`src/rtl/prog_loader_pkg.sv`:
```
// Shared types and constants for the byte-serial program loader.
// The word layout matches the CPU's opcode/WA/RA1/RA2/imm field split.
package prog_loader_pkg;

  localparam int WORD_W         = 24;
  localparam int BYTE_W         = 8;
  localparam int BYTES_PER_WORD = 3;

  // Frame field constants: a count of zero is never a legal frame.
  localparam logic [BYTE_W-1:0] MIN_COUNT  = 8'd1;
  localparam logic [1:0]        LAST_PHASE = 2'(BYTES_PER_WORD - 1);

  typedef enum logic [2:0] {
    ST_IDLE,
    ST_COUNT,
    ST_PAYLOAD,
    ST_CHECK,
    ST_DONE,
    ST_ERROR
  } state_t;

endpackage

```
`src/rtl/word_packer.sv`:
```
// Packs three stream bytes MSB first into one instruction word and pulses
// word_ready in the cycle after the third byte is shifted in.
module word_packer
  import prog_loader_pkg::*;
(
  input  logic              clk,
  input  logic              reset,
  input  logic              clear,
  input  logic              shift_en,
  input  logic [BYTE_W-1:0] byte_in,
  output logic [WORD_W-1:0] word,
  output logic              word_ready,
  output logic              last_byte
);

  logic [1:0] phase_q;

  assign last_byte = (phase_q == LAST_PHASE);

  always_ff @(posedge clk) begin
    if (reset) begin
      word       <= '0;
      phase_q    <= 2'd0;
      word_ready <= 1'b0;
    end else begin
      word_ready <= shift_en && last_byte;
      if (clear) begin
        phase_q <= 2'd0;
      end else if (shift_en) begin
        word    <= {word[WORD_W-BYTE_W-1:0], byte_in};
        phase_q <= last_byte ? 2'd0 : phase_q + 2'd1;
      end
    end
  end

endmodule

```
`src/rtl/prog_loader.sv`:
```
// Frame receiver: count, 3*N payload bytes, XOR checksum. Writes packed words
// to instruction memory and holds the CPU in reset until a verified load.
//
// Byte handshake: a byte transfers on a rising edge where byte_valid and
// byte_ready are both high; byte_ready is registered and does not depend on
// byte_valid, and byte_data is ignored on any other edge.
module prog_loader
  import prog_loader_pkg::*;
#(
  parameter int ADDR_W = 8
) (
  input  logic              CLK,
  input  logic              reset,
  input  logic              start,
  input  logic              byte_valid,
  input  logic [7:0]        byte_data,
  output logic              byte_ready,
  output logic              imem_we,
  output logic [ADDR_W-1:0] imem_waddr,
  output logic [WORD_W-1:0] imem_wdata,
  output logic              cpu_reset,
  output logic              done,
  output logic              error,
  output logic [2:0]        state_dbg
);

  localparam int DEPTH = 1 << ADDR_W;

  state_t      state_q, state_d;
  logic [7:0]  n_q;
  logic [7:0]  word_cnt_q;
  logic [7:0]  csum_q;
  logic        accept;
  logic        count_bad;
  logic        last_byte;
  logic        load_count;
  logic        load_payload;

  assign accept       = byte_valid && byte_ready;
  assign count_bad    = (byte_data < MIN_COUNT) || (int'(byte_data) > DEPTH);
  assign load_count   = (state_q == ST_COUNT) && accept;
  assign load_payload = (state_q == ST_PAYLOAD) && accept;
  assign state_dbg    = state_q;

  word_packer u_packer (
    .clk        (CLK),
    .reset      (reset),
    .clear      (load_count),
    .shift_en   (load_payload),
    .byte_in    (byte_data),
    .word       (imem_wdata),
    .word_ready (imem_we),
    .last_byte  (last_byte)
  );

  always_comb begin
    state_d = state_q;
    case (state_q)
      ST_IDLE:    if (start) state_d = ST_COUNT;
      ST_COUNT:   if (accept) state_d = count_bad ? ST_ERROR : ST_PAYLOAD;
      ST_PAYLOAD: if (accept && last_byte && (word_cnt_q + 8'd1 == n_q)) state_d = ST_CHECK;
      ST_CHECK:   if (accept) state_d = (byte_data == csum_q) ? ST_DONE : ST_ERROR;
      ST_DONE:    if (start) state_d = ST_COUNT;
      ST_ERROR:   if (start) state_d = ST_COUNT;
      default:    state_d = ST_IDLE;
    endcase
  end

  always_ff @(posedge CLK) begin
    if (reset) begin
      state_q    <= ST_IDLE;
      byte_ready <= 1'b0;
      cpu_reset  <= 1'b1;
      done       <= 1'b0;
      error      <= 1'b0;
      n_q        <= '0;
      word_cnt_q <= '0;
      csum_q     <= '0;
      imem_waddr <= '0;
    end else begin
      state_q    <= state_d;
      byte_ready <= state_d inside {ST_COUNT, ST_PAYLOAD, ST_CHECK};
      cpu_reset  <= (state_d != ST_DONE);
      done       <= (state_d == ST_DONE);
      error      <= (state_d == ST_ERROR);
      if (load_count) begin
        n_q        <= byte_data;
        word_cnt_q <= '0;
        csum_q     <= byte_data;
        imem_waddr <= '0;
      end else begin
        if (load_payload) begin
          csum_q <= csum_q ^ byte_data;
          if (last_byte) word_cnt_q <= word_cnt_q + 8'd1;
        end
        // Step past the strobed address, but never past the frame's last word.
        if (imem_we && (word_cnt_q != n_q)) imem_waddr <= imem_waddr + 1'b1;
      end
    end
  end

endmodule

```
`config.mk`:
```
export PLATFORM = ihp-sg13g2
export DESIGN_NAME = prog_loader
export DESIGN_NICKNAME = d
export VERILOG_FILES = /design/src/rtl/prog_loader_pkg.sv /design/src/rtl/word_packer.sv /design/src/rtl/prog_loader.sv
export SDC_FILE = /design/constraint.sdc
export NUM_CORES = 1
export LEC_CHECK = 0
export ABC_AREA = 1
export ABC_CLOCK_PERIOD_IN_PS = 2700
export BUFFER_PORTS_ARGS = -buffer_cell sg13g2_buf_2
export CORE_AREA = 20 20 140 143
export CTS_CLUSTER_DIAMETER = 80
export DETAILED_ROUTE_END_ITERATION = 16
export DIE_AREA = 0 0 160 163
export SLEW_MARGIN = 10
export SYNTH_ARGS = -nofsm -noshare
export SYNTH_HDL_FRONTEND = slang
export SYNTH_SLANG_ARGS = --single-unit
```
`constraint.sdc`:
```
create_clock -name CLK -period 2.7 [get_ports CLK]
set_input_delay 0 -clock CLK [delete_from_list [all_inputs] [get_ports CLK]]
set_output_delay 0 -clock CLK [all_outputs]
set_load 0.02 [all_outputs]
```
After elaboration in Yosys (flattened, before gate mapping):

Cells that the tools add are included.

* $add $sub $neg: 3
* $lt $le $gt $ge: 1
* eq/ne operators: 15
* mux-type cells: 10
* bitwise operators: 2
* reduce and logical (&&, ||, !) cells: 14

Operators with widths (count)
* 8-bit by 1-bit adder with 8-bit output (second input constant): 2
* 8-bit == test: 2
* 8-bit 2-to-1 mux: 2
* 3-bit 2-to-1 mux: 5
* 3-bit by 2-bit == test with 1-bit output (second input constant): 4
* 3-bit == test (second input constant): 4
* 3-bit one-hot mux with 4 select lines: 1
* 8-bit by 1-bit less-than comparator with 1-bit output (second input constant): 1
* 8-bit inequality test: 1
* 8-bit bitwise XOR: 1
* 1-bit logical AND: 7
* 3-bit by 1-bit == test with 1-bit output (second input constant): 2
* 2-bit AND reduction: 2
* 3-bit zero test: 1
* 3-bit inequality test (second input constant): 1
* 3-bit nonzero test: 1
* 3-bit OR reduction: 1
* 2-bit by 1-bit adder with 2-bit output (second input constant): 1
* 2-bit == test (second input constant): 1
* 2-bit 2-to-1 mux: 1
* 2-bit nonzero test: 1
* 2-bit OR reduction: 1
* 1-bit 2-to-1 mux: 1
* 1-bit NOT: 1

* bits in registers: 66
* output and inout port bits: 40

Depth between registers and ports, before layout:

Gate-level depths: netlist (run 1).

* depth after elaboration: 7
* gate-level depth with buffers: 11

Modules after synthesis:

From an unflattened synthesis (run 1), not the netlist that was laid out.

* cells, all modules: 438
* area, all modules: 6469.8 sq um

By module, submodules not included
* prog_loader: instances 1, cells an instance 270, area each 4016.8 sq um
* word_packer: instances 1, cells an instance 168, area each 2453.1 sq um

Worst setup path after synthesis (run 1):

OpenSTA, ideal clock, no wires.

* path type: register -> register
* from: register state_q[0] (netlist: state_dbg[0])
* to: register word_cnt_q[7]
* arrival time: 0.987 ns
* data required time: 2.581 ns
* setup slack: 1.594 ns
* stages on the path, launching flop included: 11
* buffers on the path: 0
* clock period less this slack: 1.106 ns
* cells stage by stage: dfrbpq_1 > inv_4 > nand3_1 > nor3_2 > inv_2 > nor2_2 > nand2_2 > nor2_2 > nand2_2 > xor2_1 > nor2_2

* cells in the longest elaborated chain, start to end: 3

Ends and longest elaborated chain
* start, declared: RTL line prog_loader.sv:29 `state_t state_q, state_d;`
* start signal, assigned: RTL line prog_loader.sv:81 `state_q <= state_d;`
* 3-bit by 2-bit == test with 1-bit output or 3-bit by 1-bit == test with 1-bit output (tied branches): RTL line prog_loader.sv:42, prog_loader.sv:41
* 1-bit logical AND, on equally long branches: RTL line prog_loader.sv:42, prog_loader.sv:41
* 2-bit AND reduction (no line) or 2-bit OR reduction (tied branches)
* end signal, assigned: RTL line prog_loader.sv:94 `if (last_byte) word_cnt_q <= word_cnt_q + 8'd1;`
* end, declared: RTL line prog_loader.sv:31 `logic [7:0] word_cnt_q;`

Parallel ways exist; a longest one is shown, timed or not.
A chain may end at the register's enable or synchronous reset.

Worst setup path in the final report (run 1):

* from: register state_q[0] (netlist: state_dbg[0])
* to: register u_packer.word[1]

* cells in the longest elaborated chain, start to end: 4

Ends and longest elaborated chain
* 3-bit by 1-bit == test with 1-bit output: RTL line prog_loader.sv:41 `assign load_count = (state_q == ST_COUNT) && accept;`
* 1-bit logical AND: RTL line prog_loader.sv:41
* 1-bit NOT (no line)
* 2-bit AND reduction (no line) *
* end signal, assigned: RTL line word_packer.sv:30 `word <= {word[WORD_W-BYTE_W-1:0], byte_in};`
* end, declared: RTL line word_packer.sv:11 `output logic [WORD_W-1:0] word,`

Mark *: on every way between the ends. The rest lies on a longest branch, timed or not.

==> results.json, run 1 <==
{
  "crit_top_cell": "buf_1",
  "synthTopCellsByArea": "dfrbpq_1 (55%), a21oi_1 (8.0%), nor2_1 (6.0%), nand2_1 (5.4%), o21ai_1 (4.3%)",
  "wirelength_um": 10800,
  "fp.dieH_um": 163,
  "rsz0062_at_grt": "false",
  "setup_viol": 0,
  "worstPathRequired_ps": 2910,
  "synth_comb_area_leader": "simple AND/OR/NAND/NOR gates",
  "grt_overflow": 0,
  "synth_warnings": 1,
  "min_period_over_period_pct": 50.7,
  "nNetsFinal": 544,
  "vdd_drop_max_mv": 6.78,
  "synth_seq_cells": 66,
  "holdWs_ps": 6.63,
  "fin_skew_ps": 5.97,
  "grt_pass1_vias": 2882,
  "rrSetupSlack_ps": 1330,
  "insertion_delay_ps": 330,
  "tap_cells": 0,
  "report.final.slew_viol_count": 0,
  "post_route_cells_drive_above_1_share_pct": 16.5,
  "hold_viol": 0,
  "cts_setup_buffers": 0,
  "synth_top_area_share_pct": 54.5,
  "synth_top_area_cell": "dfrbpq_1",
  "clock_sinks": 66,
  "root_buffer": "buf_4",
  "powerDensity_mw_per_mm2": 294,
  "combPwrFrac_pct": 5.3,
  "hold_class": "input pin to flip-flop",
  "multi_input_area_mm2": 0.00234,
  "status": "finished, violations left",
  "worstSetupPathType": "flip-flop to flip-flop",
  "dp_hpwl_um": 8430,
  "grtUsageTotal_pct": 5.89,
  "maxCapViolCount": 0,
  "port_buffers": 51,
  "ant_nets": 0,
  "cts.clk_slew.worst_paths_ps": 30,
  "remaining_drc_errors": 0,
  "clock_path_buffers": 2,
  "die_x_um": 160,
  "synth_cell_types": 27,
  "vias": 2745,
  "cts_resized": 0,
  "nFillCells": 803,
  "seq_area_frac_synth_pct": 54.5,
  "placementRows": 31,
  "cts_tree": "done",
  "grt_antenna_before_repair": 0,
  "grt_pass1_wl_um": 17500,
  "synthCells": 380,
  "areaGrowthSynthToFinish_pct": 27.3,
  "postCtsHoldBufs": 11,
  "setup.worst_path.end_class": "flip-flop",
  "avgSynthCellArea_um2": 15.6,
  "fmax_mhz": 731,
  "violations": "fanout limit",
  "synthTopCellsByCount": "dfrbpq_1 (66), a21oi_1 (52), nor2_1 (49), nand2_1 (44), inv_1 (39)",
  "synth_compound_area_share_pct": 13.1,
  "synthSimpleGateAreaFrac_pct": 21.4,
  "cp.arrival_ps": 1580,
  "netlist_area_mm2": 0.00593,
  "synth_most_common_cell": "dfrbpq_1",
  "worstPathMaxFanout": 7,
  "place_congestion": 0.494,
  "fin_crit_ps": 1370,
  "pwr-share-clk_pct": 33.7,
  "pin_count": 52,
  "tightest_slew_ps": 192,
  "crit_chain": "inv_4 -> nand3_1 -> nor2_1 -> buf_1 -> buf_1 -> buf_1 -> a21oi_1",
  "p_leak_uw": 0.438,
  "cpPeakStageDelay_ps": 240,
  "seq_area_mm2": 0.00323,
  "n_antenna_cell": 0,
  "slew_headroom_pct": 92.4,
  "synth-xor-area-share_pct": 4.89,
  "h-tree-depth": 4,
  "synth_ff_type": "dfrbpq_1",
  "drtIter0Drc": 120,
  "start_util_pct": 42.4,
  "core_mm2": 0.0140,
  "firstDrtPassIters": 4,
  "tns_ps": 0,
  "die_area_mm2": 0.0261,
  "switching_share_pct": 16.6,
  "internal_power_uw": 1850,
  "slowest_stage": "dfrbpq_1",
  "numCtsBuffers": 17,
  "crit_path_start_kind": "flip-flop",
  "fanout_violations": 1,
  "pwr-share-seq_pct": 61.0,
  "routedWlPerCell_um": 19.9,
  "grt_start_max_net_pins": 17,
  "p_switching_uw": 367,
  "muxShareOfSynthArea_pct": 0,
  "via_per_inst": 5.05
}
[through the flow]
step	utilization (%)	worst slack [ps]	instance area (um^2)	instances	power, uW
2_1_floorplan	-	1590	6400	445	1440
3_5_place_dp	49.3	1360	6900	502	1470
4_1_cts	53.9	1340	7550	544	2240
5_1_grt	53.9	1160	7550	544	2290
3_3_place_gp	49.3	1400	6900	502	1470
6_report	53.9	1330	7550	544	2220
[cell families after synthesis]
logic type      after synthesis
simple gates                153
xor+xnor                     20
buf+inv                      56
other cells                   1
compound gates               84
flops                        66
[metal layers]
| metal | routed length, um | vias to the layer above | part of all wire [%] | GRT usage (%) |
|---|---|---|---|---|
| Metal5 | 0 | - | 0 | 0 |
| Metal3 | 4750 | 24 | 44 | 9.01 |
| Metal4 | 65 | 0 | 0.60 | 0 |
| Metal1 | - | 1534 | - | - |
| Metal2 | 5990 | 1187 | 55 | 15.4 |
[worst paths after layout]
check               startpoint                end  depth (start not counted)
max               state_dbg[0]   u_packer.word[1]                          7
min reg2reg  u_packer.word[10]  u_packer.word[18]                          2
max reg2reg       state_dbg[0]   u_packer.word[1]                          7
min                      start       state_dbg[2]                          6
[power by group through the flow]
stage / Clock (uW) / Sequential, uW / Combinational (uW)
floorplan: 0 / 1370 / 69.0
CTS: 767 / 1350 / 117
detailed placement: 0 / 1370 / 107
global placement: 0 / 1370 / 106
finish: 747 / 1350 / 117
global route: 810 / 1350 / 130
[critical path: cells and delay by family, from the launching register on]
kind | cells | cell delay (ps)
compound gates | 1 | 100
buf+inv | 4 | 620
flops | 1 | 240
simple gates | 2 | 290
[layout by cell type (no fill, tap or decap)]
master / n
a22oi_1: 1
nand2_2: 8
inv_2: 3
xnor2_1: 14
nand2_1: 44
nor2_2: 7
buf_2: 51
tiehi: 66
nor3_1: 16
nand4_1: 1
dfrbpq_1: 66
nand3_1: 6
buf_8: 16
dlygate4sd3_1: 11
a21o_1: 1
buf_4: 1
nand2b_1: 8
buf_1: 18
inv_1: 53
inv_4: 1
nor2_1: 49
nor2b_1: 9
inv_8: 1
nor3_2: 2
o21ai_1: 28
xor2_1: 6
a21oi_1: 52
a221oi_1: 2
nor4_1: 2
and2_1: 1
[flip-flops by register name (all words and copies together), names as in the netlist, 2 cells and up]
signal	cells
u_packer.word	24
csum_q	8
imem_waddr	8
n_q	8
word_cnt_q	8
state_dbg	3
u_packer.phase_q	2
[final cells by class]
cell class / count / area share (%)
flip-flops and latches: 66 / 42.8
multi-input cells: 257 / 30.9
repair buffers: 80 / 10.2
tie cells: 66 / 6.34
inverters: 44 / 3.48
clock inverters: 14 / 1.01
clock buffers: 17 / 5.19
Power figures use the tool's default switching activity.
==> run 2: changes to the inputs <==
--- a/config.mk
+++ b/config.mk
@@ -6,7 +6,7 @@
 export NUM_CORES = 1
 export LEC_CHECK = 0
 export ABC_AREA = 1
-export ABC_CLOCK_PERIOD_IN_PS = 2700
+export ABC_CLOCK_PERIOD_IN_PS = 1400
 export BUFFER_PORTS_ARGS = -buffer_cell sg13g2_buf_2
 export CORE_AREA = 20 20 140 143
 export CTS_CLUSTER_DIAMETER = 80
==> constraint.sdc (replaced) <==
create_clock -name CLK -period 1.4 [get_ports CLK]
set_input_delay 0 -clock CLK [delete_from_list [all_inputs] [get_ports CLK]]
set_output_delay 0 -clock CLK [all_outputs]
set_load 0.02 [all_outputs]
==> run 2 against run 1 <==
- the run still ends with fanout limit unresolved
- register-to-register slack worse by 1200 ps
- clock skew down 3.4 ps
- sequential share of layout area is 0.10 points lower
==> results.json, run 2 (synthesized netlist as in run 1, its figures left out) <==
{
  "status": "finished, violations left",
  "violations": "fanout limit",
  "wirelength_um": 10900,
  "h-tree-depth": 4,
  "maxCapViolCount": 0,
  "nNetsFinal": 546,
  "cts.clk_slew.worst_paths_ps": 30,
  "pin_count": 52,
  "worstPathMaxFanout": 6,
  "crit_path_start_kind": "flip-flop",
  "vias": 2767,
  "worstSetupPathType": "flip-flop to flip-flop",
  "rsz0062_at_grt": "false",
  "worstPathRequired_ps": 1610,
  "start_util_pct": 42.4,
  "clock_path_buffers": 2,
  "layout_setup_ws_ps": 141,
  "tap_cells": 0,
  "numCtsBuffers": 17,
  "place_congestion": 0.493,
  "critical_path_buf_inv_count": 2,
  "whs_path_depth": 6,
  "fin_crit_ps": 1260,
  "report.final.slew_viol_count": 0,
  "fin_skew_ps": 2.55,
  "root_buffer": "buf_4",
  "grt_overflow": 0,
  "core_mm2": 0.0140,
  "n_antenna_cell": 0,
  "largest_reg_flops": 24,
  "slowest_stage": "dfrbpq_1",
  "vdd_drop_max_mv": 6.84,
  "tns_ps": 0,
  "p_leak_uw": 0.432,
  "hold_viol": 0,
  "cp.arrival_ps": 1470,
  "cp.depth": 10,
  "port_buffers": 51,
  "regMostFlops": "u_packer.word",
  "via_per_inst": 5.07,
  "die_area_mm2": 0.0261,
  "crit_chain": "inv_4 -> nand3_1 -> nor3_2 -> inv_2 -> nor2_2 -> nand2_2 -> nor2_2 -> nand2_2 -> xor2_1 -> nor2_2",
  "cts_setup_buffers": 0,
  "crit_top_cell": "nor2_2",
  "layout_common_cells": "dfrbpq_1 (66), tiehi (66), inv_1 (53)",
  "placementRows": 31,
  "clock_sinks": 66,
  "slew_headroom_pct": 92.4,
  "setup_viol": 0,
  "post_route_cells_drive_above_1_share_pct": 17.0,
  "drtIter0Drc": 112,
  "fp.dieH_um": 163,
  "fanout_violations": 1,
  "grt_antenna_before_repair": 0,
  "fmax_mhz": 794,
  "grtUsageTotal_pct": 5.87,
  "firstDrtPassIters": 4,
  "cpPeakStageDelay_ps": 250,
  "remaining_drc_errors": 0,
  "cts_tree": "done",
  "cp_top_family": "simple AND/OR/NAND/NOR gates",
  "setup.worst_path.end_class": "flip-flop",
  "insertion_delay_ps": 330,
  "rr_worst_depth": 10,
  "powerDensity_mw_per_mm2": 566,
  "die_x_um": 160,
  "dp_slack_ps": 121,
  "min_period_over_period_pct": 89.9,
  "ant_nets": 0,
  "grt_pass1_wl_um": 17500,
  "tightest_slew_ps": 190,
  "hold_class": "input pin to flip-flop",
  "grt_start_max_net_pins": 17,
  "dp_hpwl_um": 8650,
  "areaGrowthSynthToFinish_pct": 27.6,
  "routedWlPerCell_um": 20.0,
  "grt_pass1_vias": 2848
}
run 2: tightest hold or removal path, cell delays in order:
cell and delay (ps):
buf_2 60, nor3_1 40, a21oi_1 50, o21ai_1 80, inv_1 60, nor2_2 40
run 2: per-layer routing:
metal   routed length (um)  part of all wire [%]  GRT usage (%)  vias up
Metal4                 111                   1.0              0        0
Metal5                   0                     0              0        -
Metal1                   -                     -              -     1534
Metal3                4800                    44           9.34       34
Metal2                6030                    55           14.9     1199
run 2: metrics by stage:
step	hold WS [ps]	instance area [um^2]	cells	total power, uW	utilization (%)
6_report	40.1	7570	546	4280	54.0
5_1_grt	41.9	7570	546	4430	54.0
4_1_cts	15.4	7570	546	4320	54.0
3_5_place_dp	216	6930	505	2850	49.5
3_3_place_gp	211	6930	505	2840	49.5
2_1_floorplan	57.9	6400	445	2770	-
run 2: cell type report:
type	instances	area, um^2
clock inverter	14	76.2
fill	825	6440
sequential	66	3230
multi-input combinational	257	2340
timing repair buffer	82	787
clock buffer	17	392
tie	66	479
inverter	44	263
run 2: path summary, 6_finish.rpt:
| check | end | startpoint | slack, ps |
|---|---|---|---|
| min | state_dbg[2] | start | 40 |
| max | word_cnt_q[7] | state_dbg[0] | 140 |
| min reg2reg | u_packer.word[18] | u_packer.word[10] | 310 |
| max reg2reg | word_cnt_q[7] | state_dbg[0] | 140 |
run 2: power by group:
part / switching, uW / internal (uW) / total, uW
clock network: 552 / 890 / 1440
registers: 19.1 / 2590 / 2610
logic: 141 / 88.1 / 229
total: 712 / 3570 / 4280
run 2: what timing repair did:
| action | CTS | global route |
|---|---|---|
| hold endpoints to repair | 33 | 0 |
| setup endpoints to repair | 0 | 4 |
| hold buffers | 10 | 0 |
| resized for setup | 0 | 1 |
==> run 3: changes to the inputs <==
--- a/config.mk
+++ b/config.mk
@@ -8,10 +8,11 @@
 export ABC_AREA = 1
 export ABC_CLOCK_PERIOD_IN_PS = 1400
 export BUFFER_PORTS_ARGS = -buffer_cell sg13g2_buf_2
-export CORE_AREA = 20 20 140 143
+export CORE_AREA = 20 20 106 193
 export CTS_CLUSTER_DIAMETER = 80
 export DETAILED_ROUTE_END_ITERATION = 16
-export DIE_AREA = 0 0 160 163
+export DIE_AREA = 0 0 126 213
+export SETUP_SLACK_MARGIN = 0.05
 export SLEW_MARGIN = 10
 export SYNTH_ARGS = -nofsm -noshare
 export SYNTH_HDL_FRONTEND = slang
==> run 3 against run 2 <==
- the run still ends with fanout limit unresolved
- core utilization increased by 1.2 points
- routed wire length increased by 3.6%
- die area increased by 2.9%
- via count increased by 4.0%
- clock power increased by 69%
- setup slack got worse by 49 ps
- critical path type unchanged
- largest power group unchanged
==> results.json, run 3 (synthesized netlist as in run 1, its figures left out) <==
{
  "cpPeakStageDelay_ps": 220,
  "cts.clk_slew.worst_paths_ps": 30,
  "tap_cells": 0,
  "areaGrowthSynthToFinish_pct": 35.5,
  "vdd_drop_max_mv": 7.83,
  "numCtsBuffers": 17,
  "remaining_drc_errors": 0,
  "drtIter0Drc": 159,
  "final_common_cell": "tiehi",
  "post-route-util_pct": 55.3,
  "firstDrtPassIters": 4,
  "crit_path_start_kind": "flip-flop",
  "grt_pass1_vias": 2810,
  "fmax_mhz": 765,
  "cts_tree": "done",
  "maxCapViolCount": 0,
  "fin_crit_ps": 1310,
  "hold_viol": 0,
  "report.final.slew_viol_count": 0,
  "dr_wl_metal3_um": 3880,
  "dp_hpwl_um": 9080,
  "n_antenna_cell": 0,
  "grt_antenna_before_repair": 0,
  "fin_skew_ps": 6.43,
  "layout_common_cells": "tiehi (66), dfrbpq_1 (64), buf_2 (55)",
  "root_buffer": "buf_8",
  "h-tree-depth": 4,
  "crit_chain": "inv_8 -> nand3_1 -> buf_1 -> nor2_2 -> buf_2 -> buf_8 -> buf_1 -> buf_1 -> o21ai_1 -> a21oi_1",
  "start_util_pct": 40.8,
  "wirelength_um": 11300,
  "rsz0062_at_grt": "true",
  "place_congestion": 0.478,
  "ant_nets": 0,
  "dr.max_layer_used": "Metal4",
  "worstPathRequired_ps": 1560,
  "fin_cells": 558,
  "powerDensity_mw_per_mm2": 658,
  "cp.arrival_ps": 1470,
  "critical_path_buf_inv_count": 6,
  "insertion_delay_ps": 290,
  "status": "finished, violations left",
  "crit_top_cell": "buf_1",
  "fp.dieH_um": 213,
  "p_leak_uw": 0.451,
  "grt_start_max_net_pins": 17,
  "routedWlPerCell_um": 20.3,
  "nNetsFinal": 558,
  "slew_headroom_pct": 88.0,
  "pin_count": 52,
  "via_per_inst": 5.16,
  "placementRows": 45,
  "die_area_mm2": 0.0268,
  "hold_class": "input pin to flip-flop",
  "wl_metal4_um": 169,
  "slowest_stage": "dfrbpq_1",
  "grtUsageTotal_pct": 6.15,
  "worstPathMaxFanout": 8,
  "tightest_slew_ps": 301,
  "vias": 2878,
  "setup_viol": 0,
  "holdWs_ps": 70.7,
  "port_buffers": 51,
  "clock_path_buffers": 2,
  "violations": "fanout limit",
  "worstSetupPathType": "flip-flop to flip-flop",
  "placed_area_mm2": 0.00703,
  "clock_sinks": 66,
  "core_mm2": 0.0145,
  "fanout_violations": 1,
  "setup.worst_path.end_class": "flip-flop",
  "largest_reg_flops": 24,
  "regMostFlops": "u_packer.word",
  "grt_overflow": 0,
  "placed_cells": 515,
  "min_period_over_period_pct": 93.4,
  "cp_top_family": "buffers and inverters",
  "final_design_area_no_fill_mm2": 0.00803,
  "wl_metal2_um": 7290,
  "die_x_um": 126,
  "grt_pass1_wl_um": 17900,
  "post_route_cells_drive_above_1_share_pct": 17.9
}
## run 3: cell count changes in the layout (fill, tap and decap cells not counted), sizes merged
cell	change
buf	+13
dlygate4sd3	-1
## run 3: worst reg2reg max path, stage delays in order (launching register included)
cell,delay [ps]
dfrbpq_1,220
inv_8,40
nand3_1,130
buf_1,110
nor2_2,70
buf_2,140
buf_8,100
buf_1,140
buf_1,100
o21ai_1,70
a21oi_1,80
## run 3: path summary, 6_finish.rpt
path                      end  cells after the start           from  slack [ps]
min              state_dbg[2]                      6          start          70
max          u_packer.word[7]                     10   state_dbg[2]          90
min reg2reg     imem_waddr[2]                      2  imem_waddr[2]         300
max reg2reg  u_packer.word[7]                     10   state_dbg[2]          90
## run 3: cell type report
class	instances	area, um^2
clock buffer	17	749
clock inverter	14	76.2
fill	826	6500
inverter	44	263
multi-input combinational	257	2340
sequential	66	3240
tie	66	479
timing repair buffer	94	887
## run 3: where the power goes
group          internal (uW)  switching [uW]  total [uW]
Clock                   1740             701        2440
Combinational           88.9             145         234
Sequential              2600            18.3        2610
Total                   4420             865        5290
## run 3: layer usage
metal	GRT usage (%)	up-vias
Metal1	-	1561
Metal3	7.20	34
Metal5	0	-
Metal2	18.9	1283
Metal4	0	0
## run 3: timing repair
item                                   CTS  global route
pin swaps                                0             3
endpoints found under the hold margin   19             0
gates cloned                             0             0
hold buffers                             9             0
gates resized for setup                  1             3
setup endpoints to repair                7            10
setup buffers                            0             3
## run 3: per-stage QoR
stage / total power [uW] / worst slack, ps / TNS [ps]
2_1_floorplan: 2770 / 294 / 0
3_3_place_gp: 2840 / 143 / 0
3_5_place_dp: 2850 / -5.69 / -5.69
4_1_cts: 5320 / 56.2 / 0
5_1_grt: 5430 / 27.4 / 0
6_report: 5290 / 92.0 / 0
